==> config.mk <==
export PLATFORM = asap7
export DESIGN_NAME = noc_input_port_rx
export DESIGN_NICKNAME = d
export VERILOG_FILES = /design/src/rtl/noc_pkg.sv /design/src/rtl/noc_rx_fifo.sv /design/src/rtl/noc_input_port_rx.sv
export SDC_FILE = /design/constraint.sdc
export NUM_CORES = 1
export LEC_CHECK = 0
export BUFFER_PORTS_ARGS = -buffer_cell BUFx4_ASAP7_75t_R
export CORE_MARGIN = 1.2
export CORE_UTILIZATION = 50
export CORNER = BC
export DETAILED_ROUTE_END_ITERATION = 8
export GPL_ROUTABILITY_DRIVEN = 1
export PLACE_DENSITY = 0.82
export REMOVE_ABC_BUFFERS = 1
export SETUP_SLACK_MARGIN = 20.0
export SYNTH_ARGS = -nofsm -noshare
export SYNTH_HDL_FRONTEND = slang
export SYNTH_SLANG_ARGS = --single-unit
==> constraint.sdc <==
# times in ps, capacitances in fF
create_clock -name clk -period 460 [get_ports clk]
set_input_delay 92 -clock clk [delete_from_list [all_inputs] [get_ports clk]]
set_output_delay 92 -clock clk [all_outputs]
set_load 1 [all_outputs]
==> src/rtl/noc_pkg.sv <==
// Shared definitions for the NoC injection-port receiver: flit layout,
// flit type codes and receiver FSM states.
package noc_pkg;

  localparam int FLIT_W = 20;
  localparam int DEST_W = 4;

  // Flit field positions: [19:18] type, [17:14] dest, [13:0] payload
  localparam int TYPE_HI = 19;
  localparam int TYPE_LO = 18;
  localparam int DEST_HI = 17;
  localparam int DEST_LO = 14;

  typedef enum logic [1:0] {
    FT_SINGLE = 2'b00,
    FT_HEAD   = 2'b01,
    FT_BODY   = 2'b10,
    FT_TAIL   = 2'b11
  } flit_type_e;

  typedef enum logic [1:0] {
    ST_IDLE = 2'd0,
    ST_REQ  = 2'd1,
    ST_FWD  = 2'd2
  } rx_state_e;

  // A flit that opens a packet (needs a route)
  function automatic logic ft_is_head(input flit_type_e t);
    return (t == FT_SINGLE) || (t == FT_HEAD);
  endfunction

  // A flit that closes a packet (releases the route)
  function automatic logic ft_is_tail(input flit_type_e t);
    return (t == FT_SINGLE) || (t == FT_TAIL);
  endfunction

endpackage

==> src/rtl/noc_rx_fifo.sv <==
// Synchronous flit FIFO with show-ahead front output. Push and pop in the
// same cycle are allowed even when full (the popped slot is the one written).
module noc_rx_fifo #(
  parameter int DEPTH = 8,
  parameter int W     = 20
) (
  input  logic                     i_clk,
  input  logic                     i_rst_n,
  input  logic                     i_push,
  input  logic                     i_pop,
  input  logic [W-1:0]             i_din,
  output logic [W-1:0]             o_front,
  output logic                     o_full,
  output logic                     o_empty,
  output logic [$clog2(DEPTH):0]   o_count
);

  localparam int AW = $clog2(DEPTH);
  localparam int CW = AW + 1;

  logic [W-1:0]  r_mem [DEPTH];
  logic [AW-1:0] r_wr_ptr;
  logic [AW-1:0] r_rd_ptr;
  logic [CW-1:0] r_count;

  // Storage array; contents are don't-care until written, so no reset
  always_ff @(posedge i_clk) begin
    if (i_push) r_mem[r_wr_ptr] <= i_din;
  end

  // Pointers wrap naturally (DEPTH is a power of two); count tracks fill level
  always_ff @(posedge i_clk or negedge i_rst_n) begin
    if (!i_rst_n) begin
      r_wr_ptr <= '0;
      r_rd_ptr <= '0;
      r_count  <= '0;
    end else begin
      if (i_push) r_wr_ptr <= r_wr_ptr + AW'(1);
      if (i_pop)  r_rd_ptr <= r_rd_ptr + AW'(1);
      case ({i_push, i_pop})
        2'b10:   r_count <= r_count + CW'(1);
        2'b01:   r_count <= r_count - CW'(1);
        default: r_count <= r_count;
      endcase
    end
  end

  assign o_front = r_mem[r_rd_ptr];
  assign o_full  = (r_count == CW'(DEPTH));
  assign o_empty = (r_count == '0);
  assign o_count = r_count;

endmodule

==> src/rtl/noc_input_port_rx.sv <==
// Router-side receiver of the PE injection link: buffers flits, returns one
// credit per freed slot, requests a route for each packet head and forwards
// the packet to the crossbar under valid/ready.
//
//   state   | meaning
//   --------+------------------------------------------------------------
//   IDLE    | no packet open; discard stray body/tail flits at the front
//   REQ     | head at front, route_req asserted until the allocator grants
//   FWD     | route held, stream flits out until the tail is accepted
module noc_input_port_rx #(
  parameter int DEPTH  = 8,
  parameter int FLIT_W = noc_pkg::FLIT_W,
  parameter int DEST_W = noc_pkg::DEST_W
) (
  input  logic                     clk,
  input  logic                     rst,
  input  logic [FLIT_W-1:0]        flit_in,
  input  logic                     flit_in_valid,
  output logic                     credit_out,
  output logic                     route_req,
  output logic [DEST_W-1:0]        dest_out,
  input  logic                     route_grant,
  output logic [FLIT_W-1:0]        flit_out,
  output logic                     flit_out_valid,
  input  logic                     flit_out_ready,
  output logic [$clog2(DEPTH):0]   occupancy,
  output logic                     overflow_err,
  output logic                     framing_err
);

  import noc_pkg::*;

  rx_state_e          r_state;
  rx_state_e          w_state_nxt;
  logic               r_credit;
  logic               r_overflow;
  logic               r_framing;

  logic               w_push;
  logic               w_pop;
  logic               w_full;
  logic               w_empty;
  logic               w_framing_set;
  logic [FLIT_W-1:0]  w_front;
  flit_type_e         w_front_type;

  // A full FIFO still accepts a flit when a slot frees in the same cycle
  assign w_push       = flit_in_valid && (!w_full || w_pop);
  assign w_front_type = flit_type_e'(w_front[TYPE_HI:TYPE_LO]);

  noc_rx_fifo #(
    .DEPTH (DEPTH),
    .W     (FLIT_W)
  ) u_fifo (
    .i_clk   (clk),
    .i_rst_n (rst),
    .i_push  (w_push),
    .i_pop   (w_pop),
    .i_din   (flit_in),
    .o_front (w_front),
    .o_full  (w_full),
    .o_empty (w_empty),
    .o_count (occupancy)
  );

  // Next-state, pop decision and combinational link outputs
  always_comb begin
    w_state_nxt    = r_state;
    w_pop          = 1'b0;
    w_framing_set  = 1'b0;
    route_req      = 1'b0;
    dest_out       = '0;
    flit_out_valid = 1'b0;
    flit_out       = '0;
    case (r_state)
      ST_IDLE: begin
        if (!w_empty) begin
          if (ft_is_head(w_front_type)) begin
            w_state_nxt = ST_REQ;
          end else begin
            w_pop         = 1'b1;
            w_framing_set = 1'b1;
          end
        end
      end
      ST_REQ: begin
        route_req = 1'b1;
        dest_out  = w_front[DEST_LO +: DEST_W];
        if (route_grant) w_state_nxt = ST_FWD;
      end
      ST_FWD: begin
        if (!w_empty) begin
          flit_out_valid = 1'b1;
          flit_out       = w_front;
          if (flit_out_ready) begin
            w_pop = 1'b1;
            if (ft_is_tail(w_front_type)) w_state_nxt = ST_IDLE;
          end
        end
      end
      default: w_state_nxt = ST_IDLE;
    endcase
  end

  // State register, credit return and sticky error flags
  always_ff @(posedge clk or negedge rst) begin
    if (!rst) begin
      r_state    <= ST_IDLE;
      r_credit   <= 1'b0;
      r_overflow <= 1'b0;
      r_framing  <= 1'b0;
    end else begin
      r_state    <= w_state_nxt;
      r_credit   <= w_pop;
      r_overflow <= r_overflow | (flit_in_valid & w_full & ~w_pop);
      r_framing  <= r_framing | w_framing_set;
    end
  end

  assign credit_out   = r_credit;
  assign overflow_err = r_overflow;
  assign framing_err  = r_framing;

endmodule

# Word-level counts from Yosys, hierarchy flattened
# Memories as Yosys holds them, arrays and structs flattened.
# Cells that the tools add are included.
# Widths: inputs -> output; s select.
# word_totals
ff_bits	15
ram_bits	160
out_inout_bits	33
mem_count	1
# classes
n_addsub	4
n_eq_ne	13
muxes	22
n_bitwise	5
reduce_logical	10
# mem_list
memory	depth	word_bits	rd	rd_clocked_by_memory_dff	wr	line	text
u_fifo.r_mem	8	20	1	0	1	noc_rx_fifo.sv:21	logic [W-1:0] r_mem [DEPTH];
# ops
op	n
$mux 20	2
$mux 2	6
$ne 2x2->1 const B	6
$mux 1	10
$pmux 4 s2	1
$add 3x1->3 const B	2
$eq 2x1->1 const B	3
$eq 2x2->1 const B	3
$pmux 2 s3	1
$reduce_and 6->1	1
$add 4x1->4 const B	1
$eq 4x4->1 const B	1
$logic_not 2->1	2
$logic_not 4->1	1
$mux 4	1
$sub 4x1->4 const B	1
$logic_or 1x1->1	3
$and 1x1->1	2
$or 1x1->1	2
$pmux 1 s2	1
$reduce_bool 2->1	1
$logic_and 1x1->1	1
$logic_not 1->1	1
$not 1->1	1

# Longest topological paths before layout
# Gate-level depths: netlist of run 1.
# An unclocked memory read counts as a cell.
# logic_depth
ltp_word	10
depth_mapped	11
mapped_depth_nobuf	10

# Cells and area by module
# Synthesis of run 1 repeated with hierarchy kept, for this count alone.
# hier_totals
cells_unflattened	921
hier_area_um2	118.710
# modules_own_cells
mod	instances	cells_per_inst	area_per_inst_um2	seq_area_each_um2
noc_rx_fifo	1	862	112.164	50.447
noc_input_port_rx	1	59	6.546	1.895

# Worst setup path after synthesis of run 1
# OpenSTA, ideal clock, no wires.
# synth_timing
path_kind	register to output
start	register u_fifo.r_rd_ptr[0]
end	output flit_out[10]
arrival_time_ps	200.7
required_ps	368.0
path_slack_ps	167.3
stages_incl_launch_ff	8
path_buffers	3
path_cell_list	DFFASRHQNx1 BUFx3 BUFx2 BUFx2 NAND2x1 OA211x2 OR3x1 AND3x1
# synth_via
elab_chain_cells	3
# synth_lines
element	line	text
start, declared	noc_rx_fifo.sv:23	logic [AW-1:0] r_rd_ptr;
start signal, assigned	noc_rx_fifo.sv:39	if (i_pop) r_rd_ptr <= r_rd_ptr + AW'(1);
$mem_v2 8x20	--	
$mux 20	noc_input_port_rx.sv:92	if (!w_empty) begin
$mux 20	noc_input_port_rx.sv:75	case (r_state)
end, declared	noc_input_port_rx.sv:23	output logic [FLIT_W-1:0] flit_out,
# No other way between the ends.

# Worst setup path in the final report of run 1
# layout_timing
start	register u_fifo.r_rd_ptr[0]
end	output flit_out[16]
# The elaborated chain is that of the path after synthesis.

==> impl_results.rst, run 1 <==
.. list-table::
   :header-rows: 1

   * - Metric
     - Value
   * - Outcome
     - complete, no violations
   * - Leakage Power
     - just over 80 nW
   * - Category of cells accounting for the largest share of critical-path delay
     - flip-flops
   * - Number of vias after detailed routing
     - between 8000 and 9000
   * - Terminus of the critical flop-to-flop path
     - u_fifo.r_mem[7][4]
   * - Final-report hold violation count
     - 0
   * - Number of antenna diodes
     - 0
   * - Headroom to the max-slew limit
     - between 50% and 60%
   * - Critical path class
     - reg -> out
   * - Storage element area
     - 52.34 um2
   * - Crit end category
     - primary output
   * - WHS
     - about 30 ps
   * - Clock root buffer
     - BUFx4
   * - Final wirelength
     - between 2000 and 2500 um
   * - Clock-pin slew on the worst setup and hold paths
     - ~13 ps
   * - Total clock buffers created by CTS
     - 17
   * - Power Total
     - 3.531 mW
   * - Power per Cell Area
     - 26360 nW/um2
   * - Combined area of the multi-input logic cells
     - 60.61 um2
   * - Distinct cell type count after synthesis
     - 30
   * - RSZ-0062 raised after global routing
     - false
   * - Final nets
     - a little over 1000
   * - Fillers
     - between 1000 and 1500
   * - Instance count of the mapped netlist
     - roughly 960
   * - Placeable core region
     - roughly 240 um2
   * - Post-layout instance area
     - between 100 and 150 um2
   * - Number of warnings printed during yosys synthesis
     - 1
   * - Crit path DAT
     - roughly 300 ps
   * - Clock net sink count
     - around 180
   * - Area growth from synthesis to layout
     - 8.158%
   * - Proportion of synthesized chip area in sequential cells
     - between 40% and 50%
   * - Share of the core filled with cells
     - 55.58%
   * - Slew Viols, Final
     - 0
   * - # setup viols final
     - 0
   * - GPL Wtd Cong
     - 0.5371
   * - Detailed-router iteration count before antenna repair
     - 4
   * - Count of nets left with antenna violations after detail routing
     - 0
   * - Drt via density
     - about 7.4
   * - Number of gates given a new drive strength after cts
     - 0
   * - Tmin final
     - between 300 and 400 ps
   * - Flip-flop and latch count after synthesis
     - roughly 180
   * - Pin slew with the least headroom to its limit
     - approximately 160 ps
   * - Worst min-delay path class
     - in -> async
   * - Maximum VDD drop
     - 9167 uV
   * - Count of maximum capacitance violations
     - 0
   * - Fraction of layout cells with a size suffix above 1
     - between 30% and 40%
   * - Cts hold-fix bufs
     - 0
   * - Worst path slowest cell
     - DFFASRHQNx1
   * - Cells along the critical path
     - BUFx3 > NAND2x1 > OA211x2 > OR3x1 > OA21x2 > AND2x2 > BUFx4
   * - Final non-filler cell total
     - approximately 1100
   * - Synthesized area
     - 123.8 um2
   * - IO buf count
     - between 50 and 60
   * - Placed standard-cell area
     - between 100 and 150 um2
   * - 1st-iter DRT viols
     - 151
   * - IO Count
     - 58
   * - CTS HTree Levels
     - 4
   * - Number of buffers added for setup after CTS
     - 0
   * - Cell count after placement
     - about 1100
   * - Setup slack of the worst register-to-register path
     - 117 ps
   * - Starting utilization of the core area
     - between 50% and 60%
   * - Critical-path maximum fanout
     - 38
   * - Required time at the worst-slack endpoint
     - 368 ps
   * - Final worst path period share
     - 85.37%
   * - Die area
     - about 330 um2
   * - Worst reg2reg startpoint
     - u_fifo.r_rd_ptr[1]
   * - Clock latency reported for the late side of the worst-skew pair
     - approximately 64 ps
   * - Count of cells along the worst register-to-register path
     - 7
   * - Number of buffers and inverters on the critical path
     - 2
   * - Final HPWL DP
     - 1363 um
   * - Number of placement rows
     - 57
   * - Via count of the first global-routing pass
     - about 7000
   * - Mean instance size in the synthesized netlist
     - 0.1285 um2
   * - Total congestion overflow
     - 0
   * - Global-route wire length before repair
     - ~3600 um
   * - Max frequency
     - approximately 2.5 GHz
   * - Worst path max stage delay
     - ~73 ps
   * - Height of the chip
     - around 18 um
   * - Width of the die
     - roughly 18 um
   * - Mean routed wirelength per cell
     - 2.006 um
   * - Startpoint type of the worst setup path
     - register
   * - Clock Skews
     - 5.009 ps
   * - Clock buffer depth
     - 2
   * - Post-route DRC
     - 0
   * - Largest net degree at the start of global routing
     - between 50 and 60
   * - Global-route usage over all layers
     - under 10%
   * - TritonCTS clock tree
     - built
-- worst reg2reg max path, stage by stage (launching register included) --
cell and delay (ps):
DFFASRHQNx1 43, BUFx3 45, AND2x2 36, AO32x1 32, OAI21x1 34, AO21x2 47
NOR2x1 65, OA21x2 38
-- cell families after synthesis --
group                    synth area share, %
XOR/XNOR                               1.177
other                                0.03532
AO/OA/AOI/OAI                          23.36
AND/OR/NAND/NOR                        24.24
adder cells (fa/ha/maj)               0.1648
buffers and inverters                  8.759
flip-flops                             42.27
-- cells in the mapped netlist --
| master | n | area share (%) |
|---|---|---|
| DFFHQNx1 | 160 | 38 |
| XNOR2x2 | 8 | 1.0 |
| BUFx4f | 1 | 0.094 |
| AO32x1 | 1 | 0.094 |
| DFFASRHQNx1 | 15 | 4.6 |
| NOR2x2 | 1 | 0.12 |
| INVx1 | 93 | 3.3 |
| TIEHIx1 | 1 | 0.035 |
| AND4x1 | 5 | 0.41 |
| NOR2x1 | 4 | 0.28 |
| NOR3x1 | 1 | 0.13 |
| OA21x2 | 170 | 14 |
| OR3x1 | 60 | 4.2 |
| XNOR2x1 | 1 | 0.14 |
| NAND2x1 | 223 | 16 |
| AO21x1 | 13 | 0.92 |
| BUFx3 | 19 | 1.3 |
| OR4x1 | 5 | 0.41 |
| AND3x1 | 18 | 1.3 |
| OAI22x1 | 1 | 0.12 |
| AO22x1 | 2 | 0.21 |
| FAx1 | 1 | 0.16 |
| INVx2 | 2 | 0.094 |
| BUFx2 | 33 | 1.9 |
| OA211x2 | 72 | 6.8 |
| AND2x2 | 17 | 1.2 |
| OAI21x1 | 6 | 0.57 |
| OR2x2 | 6 | 0.42 |
| AO21x2 | 8 | 0.66 |
| BUFx6f | 17 | 2.0 |
-- routing by layer --
layer  track usage, %  vias to the layer above  routed length (um)  part of all wire (%)
M1                  -                     3227                   -                     -
M6                  0                        0                   0                     0
M2              21.12                     4558                 951                    42
M3              15.66                      442                1050                    47
M4              2.142                       48                 207                   9.2
M7                  0                        -                   0                     0
M5              1.846                        0                  37                   1.6
-- registers in the layout, summed over array words and instances (netlist names) --
signal           cells
credit_out           1
framing_err          1
overflow_err         1
r_state              2
u_fifo.o_count       4
u_fifo.r_mem       160
u_fifo.r_rd_ptr      3
u_fifo.r_wr_ptr      3
-- placed cells by master, fill, tap and decap left out --
cell	count
AND2x2	17
BUFx6f	1
OA21x2	170
FAx1	1
OR3x1	60
NOR3x1	1
AO22x1	2
OAI22x1	1
AND3x1	18
NOR2x2	1
NOR2x1	4
OR4x1	5
TIEHIx1	15
DFFHQNx1	160
AO21x1	13
XNOR2x1	1
INVx3	4
BUFx3	8
INVx1	93
BUFx10	16
OA211x2	72
OAI21x1	6
INVx2	2
OR2x2	6
BUFx4	58
BUFx24	2
XNOR2x2	8
AND4x1	5
DFFASRHQNx1	15
AO21x2	8
BUFx12	5
NAND2x1	223
BUFx4f	4
AO32x1	1
-- how the worst max path moves through the flow --
stage                       startpoint                  to  cells past startpoint
floorplan           u_fifo.r_rd_ptr[0]  u_fifo.r_mem[7][0]                      7
global placement    u_fifo.r_rd_ptr[1]  u_fifo.r_mem[7][7]                      7
detailed placement  u_fifo.r_rd_ptr[1]  u_fifo.r_mem[7][9]                      7
CTS                 u_fifo.r_rd_ptr[0]        flit_out[16]                      7
global route        u_fifo.r_rd_ptr[0]        flit_out[16]                      7
finish              u_fifo.r_rd_ptr[0]        flit_out[16]                      7
-- report_power, final --
part / switching (mW) / internal (mW) / total [mW]
logic: 0.710 / 0.945 / 1.66
registers: 0.227 / 1.07 / 1.30
clock network: 0.219 / 0.360 / 0.579
-- metrics by stage --
stage | setup slack [ps] | setup TNS (ps)
2_1_floorplan | -147.7 | -24855
3_3_place_gp | 121.0 | 0
3_5_place_dp | 118.9 | 0
4_1_cts | 69.32 | 0
5_1_grt | 58.03 | 0
6_report | 67.29 | 0
-- area by class of cell --
type / instances / share of cell area, %
multi-input cells: 623 / 45.25
tie cells: 15 / 0.4898
clock buffers: 28 / 4.387
clock inverters: 4 / 0.2177
flip-flops and latches: 175 / 39.08
inverters: 95 / 3.124
well taps: 114 / 2.482
repair buffers: 66 / 4.974
No activity file was read; power rests on OpenSTA's default activity.
==> inputs of run 2 (changes only) <==
GPL_ROUTABILITY_DRIVEN = 0   (was 1)
REMOVE_ABC_BUFFERS = default   (was 1)
==> impl_results.rst, run 2 (synthesis results as in run 1) <==
.. list-table::
   :header-rows: 1

   * - Metric
     - Value
   * - Biggest register
     - u_fifo.r_mem
   * - Height of the chip
     - 18.14 um (unchanged)
   * - Fillers
     - 1218 (+2.4%)
   * - Fraction of layout cells with a size suffix above 1
     - 37.85% (-0.12 points)
   * - Global-route wire length before repair
     - 3671 um (+3.0%)
   * - Leakage Power
     - 82.14 nW (-1.0%)
   * - Clock buffer depth
     - 2 (unchanged)
   * - Clock-pin slew on the worst setup and hold paths
     - 15 ps (about the same)
   * - Final wirelength
     - 2272 um (+1.1%)
   * - Post-Route Setup TNS
     - 0 ps (unchanged)
   * - Share of the core filled with cells
     - 55.75% (+0.18 points)
   * - Amount of wire on M3 after detailed routing
     - 1086 um (+3.4%)
   * - IO Count
     - 58 (unchanged)
   * - Count of nets left with antenna violations after detail routing
     - 0 (unchanged)
   * - Setup slack of the worst register-to-register path
     - 101 ps (-16 ps)
   * - Storage element area
     - 52.34 um2 (unchanged)
   * - Startpoint type of the worst setup path
     - register
   * - Number of vias after detailed routing
     - 8356 (+0.98%)
   * - Clock net sink count
     - 175 (unchanged)
   * - Headroom to the max-slew limit
     - 49.13% (-2.0 points)
   * - Total clock buffers created by CTS
     - 17 (unchanged)
   * - Final nets
     - 1017 (-0.20%)
   * - Tmin final
     - 402.7 ps (+10.02 ps)
   * - Crit end category
     - primary output
   * - Pin slew with the least headroom to its limit
     - 162.8 ps (+6.438 ps)
   * - M4 routed WL
     - 214 um (+3.4%)
   * - RSZ-0062 raised after global routing
     - false
   * - Number of flip-flops in the largest register
     - 160 (unchanged)
   * - Critical-path maximum fanout
     - 88 (+130%)
   * - Die area
     - 329.0 um2 (unchanged)
   * - Via count of the first global-routing pass
     - 7495 (+6.2%)
   * - Most common library cell in the layout ignoring fill and taps
     - NAND2x1
   * - Drt via density
     - 7.474 (+1.2%)
   * - # setup viols final
     - 0 (unchanged)
   * - Worst reg2reg startpoint
     - u_fifo.r_rd_ptr[0]
   * - CTS HTree Levels
     - 4 (unchanged)
   * - Detailed-router iteration count before antenna repair
     - 4 (unchanged)
   * - Pre-CTS setup slack
     - 105.0 ps (-13.83 ps)
   * - Slack of the critical path
     - 57.27 ps (-10.02 ps)
   * - Outcome
     - complete, no violations
   * - Count of maximum capacitance violations
     - 0 (unchanged)
   * - Total congestion overflow
     - 0 (unchanged)
   * - Most frequent cells in the layout
     - NAND2x1, OA21x2, DFFHQNx1
   * - Combined area of the multi-input logic cells
     - 60.61 um2 (unchanged)
   * - Critical path class
     - reg -> out
   * - 1st-iter DRT viols
     - 222 (+47%)
   * - Width of the die
     - 18.14 um (unchanged)
   * - Number of antenna diodes
     - 0 (unchanged)
   * - Clock Skews
     - 6.341 ps (+1.333 ps)
   * - Origin of the worst setup path
     - u_fifo.r_rd_ptr[0]
   * - Final HPWL DP
     - 1404 um (+3.0%)
   * - Mean routed wirelength per cell
     - 2.032 um (+1.3%)
   * - Final-report hold violation count
     - 0 (unchanged)
   * - Count of cells along the worst register-to-register path
     - 8 (+1)
   * - Number of buffers added for setup after CTS
     - 0 (unchanged)
   * - Slew Viols, Final
     - 0 (unchanged)
   * - Maximum VDD drop
     - 7520 uV (-18%)
   * - Largest net degree at the start of global routing
     - 89 (+59%)
   * - Clock latency reported for the late side of the worst-skew pair
     - 65 ps (+2 ps)
   * - Number of gates given a new drive strength after cts
     - 0 (unchanged)
   * - Area growth from synthesis to layout
     - 8.499%
   * - Power per Cell Area
     - 25900 nW/um2 (-1.8%)
   * - Final worst path period share
     - 87.55% (+2.2 points)
   * - M2 wire length
     - 925 um (-2.7%)
   * - Terminus of the critical flop-to-flop path
     - u_fifo.r_mem[7][4]
   * - Cts hold-fix bufs
     - 0 (unchanged)
   * - Number of placement rows
     - 57 (unchanged)
   * - Starting utilization of the core area
     - 51.39% (unchanged)
   * - Worst min-delay path class
     - in -> async
   * - Max frequency
     - 2.483 GHz (-2.5%)
   * - Post-route DRC
     - 0 (unchanged)
   * - IO buf count
     - 57 (unchanged)
   * - Crit path DAT
     - 311 ps (+10 ps)
   * - Power Total
     - 3.480 mW (-1.5%)
   * - Required time at the worst-slack endpoint
     - 368 ps (about the same)
   * - TritonCTS clock tree
     - built
   * - Placeable core region
     - 241.0 um2 (unchanged)
   * - Worst setup path endpoint
     - flit_out[6]
   * - Global-route usage over all layers
     - 8.546% (+0.23 points)
   * - Clock root buffer
     - BUFx4
-- run 2: cell types whose count changed in the layout (fill, tap and decap cells not counted), sizes merged --
cell | before | now
INV | 99 | 103
CKINVDC | 0 | 6
BUF | 94 | 82
-- run 2: layout make-up --
class / count / area share, %
multi-input cells: 623 / 45.11
clock inverters: 14 / 2.159
inverters: 95 / 3.114
tie cells: 15 / 0.4883
flip-flops and latches: 175 / 38.95
repair buffers: 64 / 4.872
clock buffers: 18 / 2.832
well taps: 114 / 2.474
-- run 2: how the worst min path moves through the flow --
stage,start,endpoint,slack [ps],depth (start not counted)
floorplan,framing_err,framing_err,36,1
global placement,framing_err,framing_err,38,1
detailed placement,framing_err,framing_err,37,1
CTS,rst,u_fifo.r_wr_ptr[0],28,1
global route,rst,u_fifo.r_wr_ptr[0],26,1
finish,rst,u_fifo.r_wr_ptr[0],29,1
-- run 2: power breakdown --
group	leakage [nW]	switching [mW]	total [mW]	internal [mW]
clock network	5.05	0.264	0.527	0.263
registers	24.5	0.226	1.29	1.07
logic	52.6	0.713	1.66	0.946
total	82.1	1.20	3.48	2.28
-- run 2: per-stage QoR --
stage	hold WS (ps)	std cells	cell area [um2]
6_report	28.71	1118	134.4
5_1_grt	25.80	1118	134.4
4_1_cts	28.06	1118	134.4
3_5_place_dp	37.23	1086	127.7
3_3_place_gp	37.82	1086	127.7
2_1_floorplan	35.96	978	124.5
-- run 2: routing by layer --
layer  global-route usage, %  share of wire [%]  vias to the layer above
M1                         -                  -                     3221
M2                     20.74                 41                     4634
M3                     16.79                 48                      453
M4                     2.525                9.4                       48
M5                     1.710                2.0                        0
M6                         0                  0                        0
M7                         0                  0                        -
-- run 2: worst max-delay path, stage by stage, from the launching register on --
cell and delay [ps]:
DFFASRHQNx1 64, BUFx6f 33, NAND2x1 30, OA211x2 24, OR3x1 14, AND3x1 19, BUFx4 19
==> inputs of run 3 (changes only) <==
ABC_AREA = 1   (was default)
PLACE_DENSITY = 0.81   (was 0.82)
SYNTH_HIERARCHICAL = 1   (was default)
SYNTH_MINIMUM_KEEP_SIZE = 0   (was default)
clock period = 407 ps   (was 460 ps; I/O delays follow)
==> impl_results.rst, run 3 <==
.. list-table::
   :header-rows: 1

   * - Metric
     - Value
   * - Total clock buffers created by CTS
     - 17 (unchanged)
   * - Cell type with the largest total area after synthesis
     - DFFHQNx1
   * - Part of the power in combinational logic
     - 49.6% (+1.9 points)
   * - Clock power frac
     - 15.0% (-0.2 points)
   * - Crit end category
     - primary output
   * - Flip-flop cell with the highest count after synthesis
     - DFFHQNx1
   * - Total congestion overflow
     - 0 (unchanged)
   * - Power Total
     - 3.788 mW (+8.9%)
   * - Area growth from synthesis to layout
     - 8.088%
   * - Drt via density
     - 6.637 (-11%)
   * - Global-route usage over all layers
     - 8.311% (-0.24 points)
   * - Instance count of the mapped netlist
     - 1134 (+18%)
   * - Cts hold-fix bufs
     - 0 (unchanged)
   * - Post-Route Setup TNS
     - 0 ps (unchanged)
   * - Number of flip-flops in the largest register
     - 160 (unchanged)
   * - Synth async-reset ratio
     - 8.571% (unchanged)
   * - Internal Power
     - 2.280 mW (+0.13%)
   * - Combined area of the multi-input logic cells
     - 68.63 um2 (+13%)
   * - Clock-pin slew on the worst setup and hold paths
     - 14 ps (about the same)
   * - Worst min-delay path class
     - in -> async
   * - Number of placement rows
     - 60 (+5.3%)
   * - Number of vias after detailed routing
     - 8708 (+4.2%)
   * - 1st-iter DRT viols
     - 122 (-45%)
   * - Number of antenna diodes
     - 0 (unchanged)
   * - Cell count after placement
     - 1280 (+18%)
   * - Proportion of total power due to net switching
     - 39.82% (+5.2 points)
   * - Storage element area
     - 52.34 um2 (unchanged)
   * - Fraction of layout cells with a size suffix above 1
     - 21.31% (-17 points)
   * - Final HPWL DP
     - 1613 um (+15%)
   * - Final wirelength
     - 2389 um (+5.1%)
   * - Via count of the first global-routing pass
     - 8187 (+9.2%)
   * - Synthesized area
     - 135.6 um2 (+9.5%)
   * - IO Count
     - 58 (unchanged)
   * - Die area
     - 355.9 um2 (+8.2%)
   * - TritonCTS clock tree
     - built
   * - Distinct cell type count after synthesis
     - 31 (+3.3%)
   * - Mean instance size in the synthesized netlist
     - 0.1196 um2 (-6.9%)
   * - Final-report hold violation count
     - 0 (unchanged)
   * - Headroom to the max-slew limit
     - 51.69% (+2.6 points)
   * - Height of the chip
     - 18.87 um (+4.0%)
   * - Number of gates given a new drive strength after cts
     - 0 (unchanged)
   * - Maximum VDD drop
     - 8821 uV (+17%)
   * - Leakage Power
     - 86.21 nW (+5.0%)
   * - Critical-path maximum fanout
     - 48 (-45%)
   * - Startpoint type of the worst setup path
     - register
   * - Final worst path period share
     - a little over 90%
   * - Global-route wire length before repair
     - 3920 um (+6.8%)
   * - Post-route DRC
     - 0 (unchanged)
   * - Share of power burned in registers
     - 35.4% (-1.8 points)
   * - Placeable core region
     - 265.9 um2 (+10%)
   * - CTS HTree Levels
     - 4 (unchanged)
   * - Clock Skews
     - 6.429 ps (+0.08724 ps)
   * - Starting utilization of the core area
     - 50.98% (-0.40 points)
   * - Outcome
     - complete, no violations
   * - Most frequent cells in the layout
     - NAND2x1, DFFHQNx1, NOR2x1
   * - Mean routed wirelength per cell
     - 1.821 um (-10%)
   * - Power per Cell Area
     - 25850 nW/um2 (-0.19%)
   * - Clock latency reported for the late side of the worst-skew pair
     - 65 ps (about the same)
   * - Top cells by area, synth
     - DFFHQNx1, NAND2x1, NOR2x1
   * - Width of the die
     - 18.87 um (+4.0%)
   * - Count of maximum capacitance violations
     - 0 (unchanged)
   * - Final nets
     - 1205 (+18%)
   * - Clock net sink count
     - 175 (unchanged)
   * - Clock buffer depth
     - 2 (unchanged)
   * - Number of warnings printed during yosys synthesis
     - 33 (+32)
   * - Final non-filler cell total
     - 1312 (+17%)
   * - Fillers
     - 1347 (+11%)
   * - Commonest cells in the synthesized netlist
     - NAND2x1, DFFHQNx1, NOR2x1
   * - Tmin final
     - roughly 380 ps
   * - RSZ-0062 raised after global routing
     - true
   * - Clock root buffer
     - BUFx4
   * - Post-synth top area share
     - 34.41% (-3.3 points)
   * - Slew Viols, Final
     - 0 (unchanged)
   * - Flip-flop and latch count after synthesis
     - 175 (unchanged)
   * - Share of the core filled with cells
     - 55.10% (-0.65 points)
   * - Largest net degree at the start of global routing
     - 49 (-45%)
   * - Count of nets left with antenna violations after detail routing
     - 0 (unchanged)
   * - Proportion of synthesized chip area in sequential cells
     - 38.61% (-3.7 points)
   * - Switching power
     - 1.508 mW (+25%)
   * - Pin slew with the least headroom to its limit
     - 154.6 ps (-8.194 ps)
   * - Max frequency
     - 2.631 GHz
   * - WHS
     - 17.29 ps (-11.42 ps)
   * - Count leader, synth
     - NAND2x1
   * - Critical path class
     - reg -> out
   * - Required time at the worst-slack endpoint
     - 326 ps (-42 ps)
   * - # setup viols final
     - 0 (unchanged)
   * - Number of buffers added for setup after CTS
     - 0 (unchanged)
   * - Detailed-router iteration count before antenna repair
     - 4 (unchanged)
   * - Setup slack of the worst register-to-register path
     - 31 ps (-70 ps)
   * - IO buf count
     - 57 (unchanged)
   * - Crit path DAT
     - 299 ps (-12 ps)
   * - Most common library cell in the layout ignoring fill and taps
     - NAND2x1
   * - Biggest register
     - u_fifo/r_mem
run 3: power groups by stage:
stage	registers, mW	logic (mW)	clock network [mW]
floorplan	1.33	1.73	0
global placement	1.36	1.86	0
detailed placement	1.37	1.88	0
CTS	1.34	1.89	0.572
global route	1.36	1.98	0.590
finish	1.34	1.88	0.567
run 3: layout make-up:
type                    instances  area share, %
inverters                     169          5.273
clock inverters                11          1.094
clock buffers                  21          2.716
tie cells                      15         0.4477
repair buffers                 81          5.532
multi-input cells             720          46.83
flip-flops and latches        175          35.72
well taps                     120          2.388
run 3: logic make-up (layout without fill, tap and decap cells):
| group | Yosys count | in the layout | synth area share (%) |
|---|---|---|---|
| adders and majority gates | 1 | 1 | 0.1506 |
| AOI/OAI and AO/OA | 291 | 291 | 21.87 |
| buffers and inverters | 237 | 282 | 10.71 |
| DFF | 175 | 175 | 38.61 |
| other | 2 | 15 | 0.06452 |
| xor gates and xnor gates | 6 | 6 | 0.7098 |
| and+or+nand+nor | 422 | 422 | 27.88 |
run 3: worst paths after layout:
path	startpoint	end	cells past startpoint
worst max-delay path	u_fifo/r_rd_ptr[0]	dest_out[1]	8
worst min-delay path	rst	r_state[0]	1
worst max register to register	u_fifo/r_rd_ptr[0]	u_fifo/r_mem[6][9]	15
worst min register to register	framing_err	framing_err	1
max in group asynchronous	rst	u_fifo/r_rd_ptr[0]	1
min in group clk	flit_in_valid	overflow_err	3
run 3: stage by stage:
step                      worst slack, ps  cell area, um2
after detailed placement            32.33           140.9
after floorplan                     48.53           136.1
after global placement              36.28           140.9
final                               26.99           146.5
after CTS                           23.71           146.5
after global routing                18.09           146.5
run 3: worst max-delay path: stages, from the launching register on:
cell and delay (ps):
DFFASRHQNx1 46, BUFx3 23, BUFx4 49, AO21x1 29, NOR2x1 9, OAI21x1 8
NAND2x1 17, AND3x1 19, BUFx4 18
run 3: routing by layer:
metal | GRT usage (%) | vias up | routed length [um]
M1 | - | 3548 | -
M2 | 19.15 | 4711 | 948
M3 | 17.35 | 390 | 1205
M4 | 2.060 | 59 | 187
M5 | 1.728 | 0 | 48
M6 | 0 | 0 | 0
M7 | 0 | - | 0
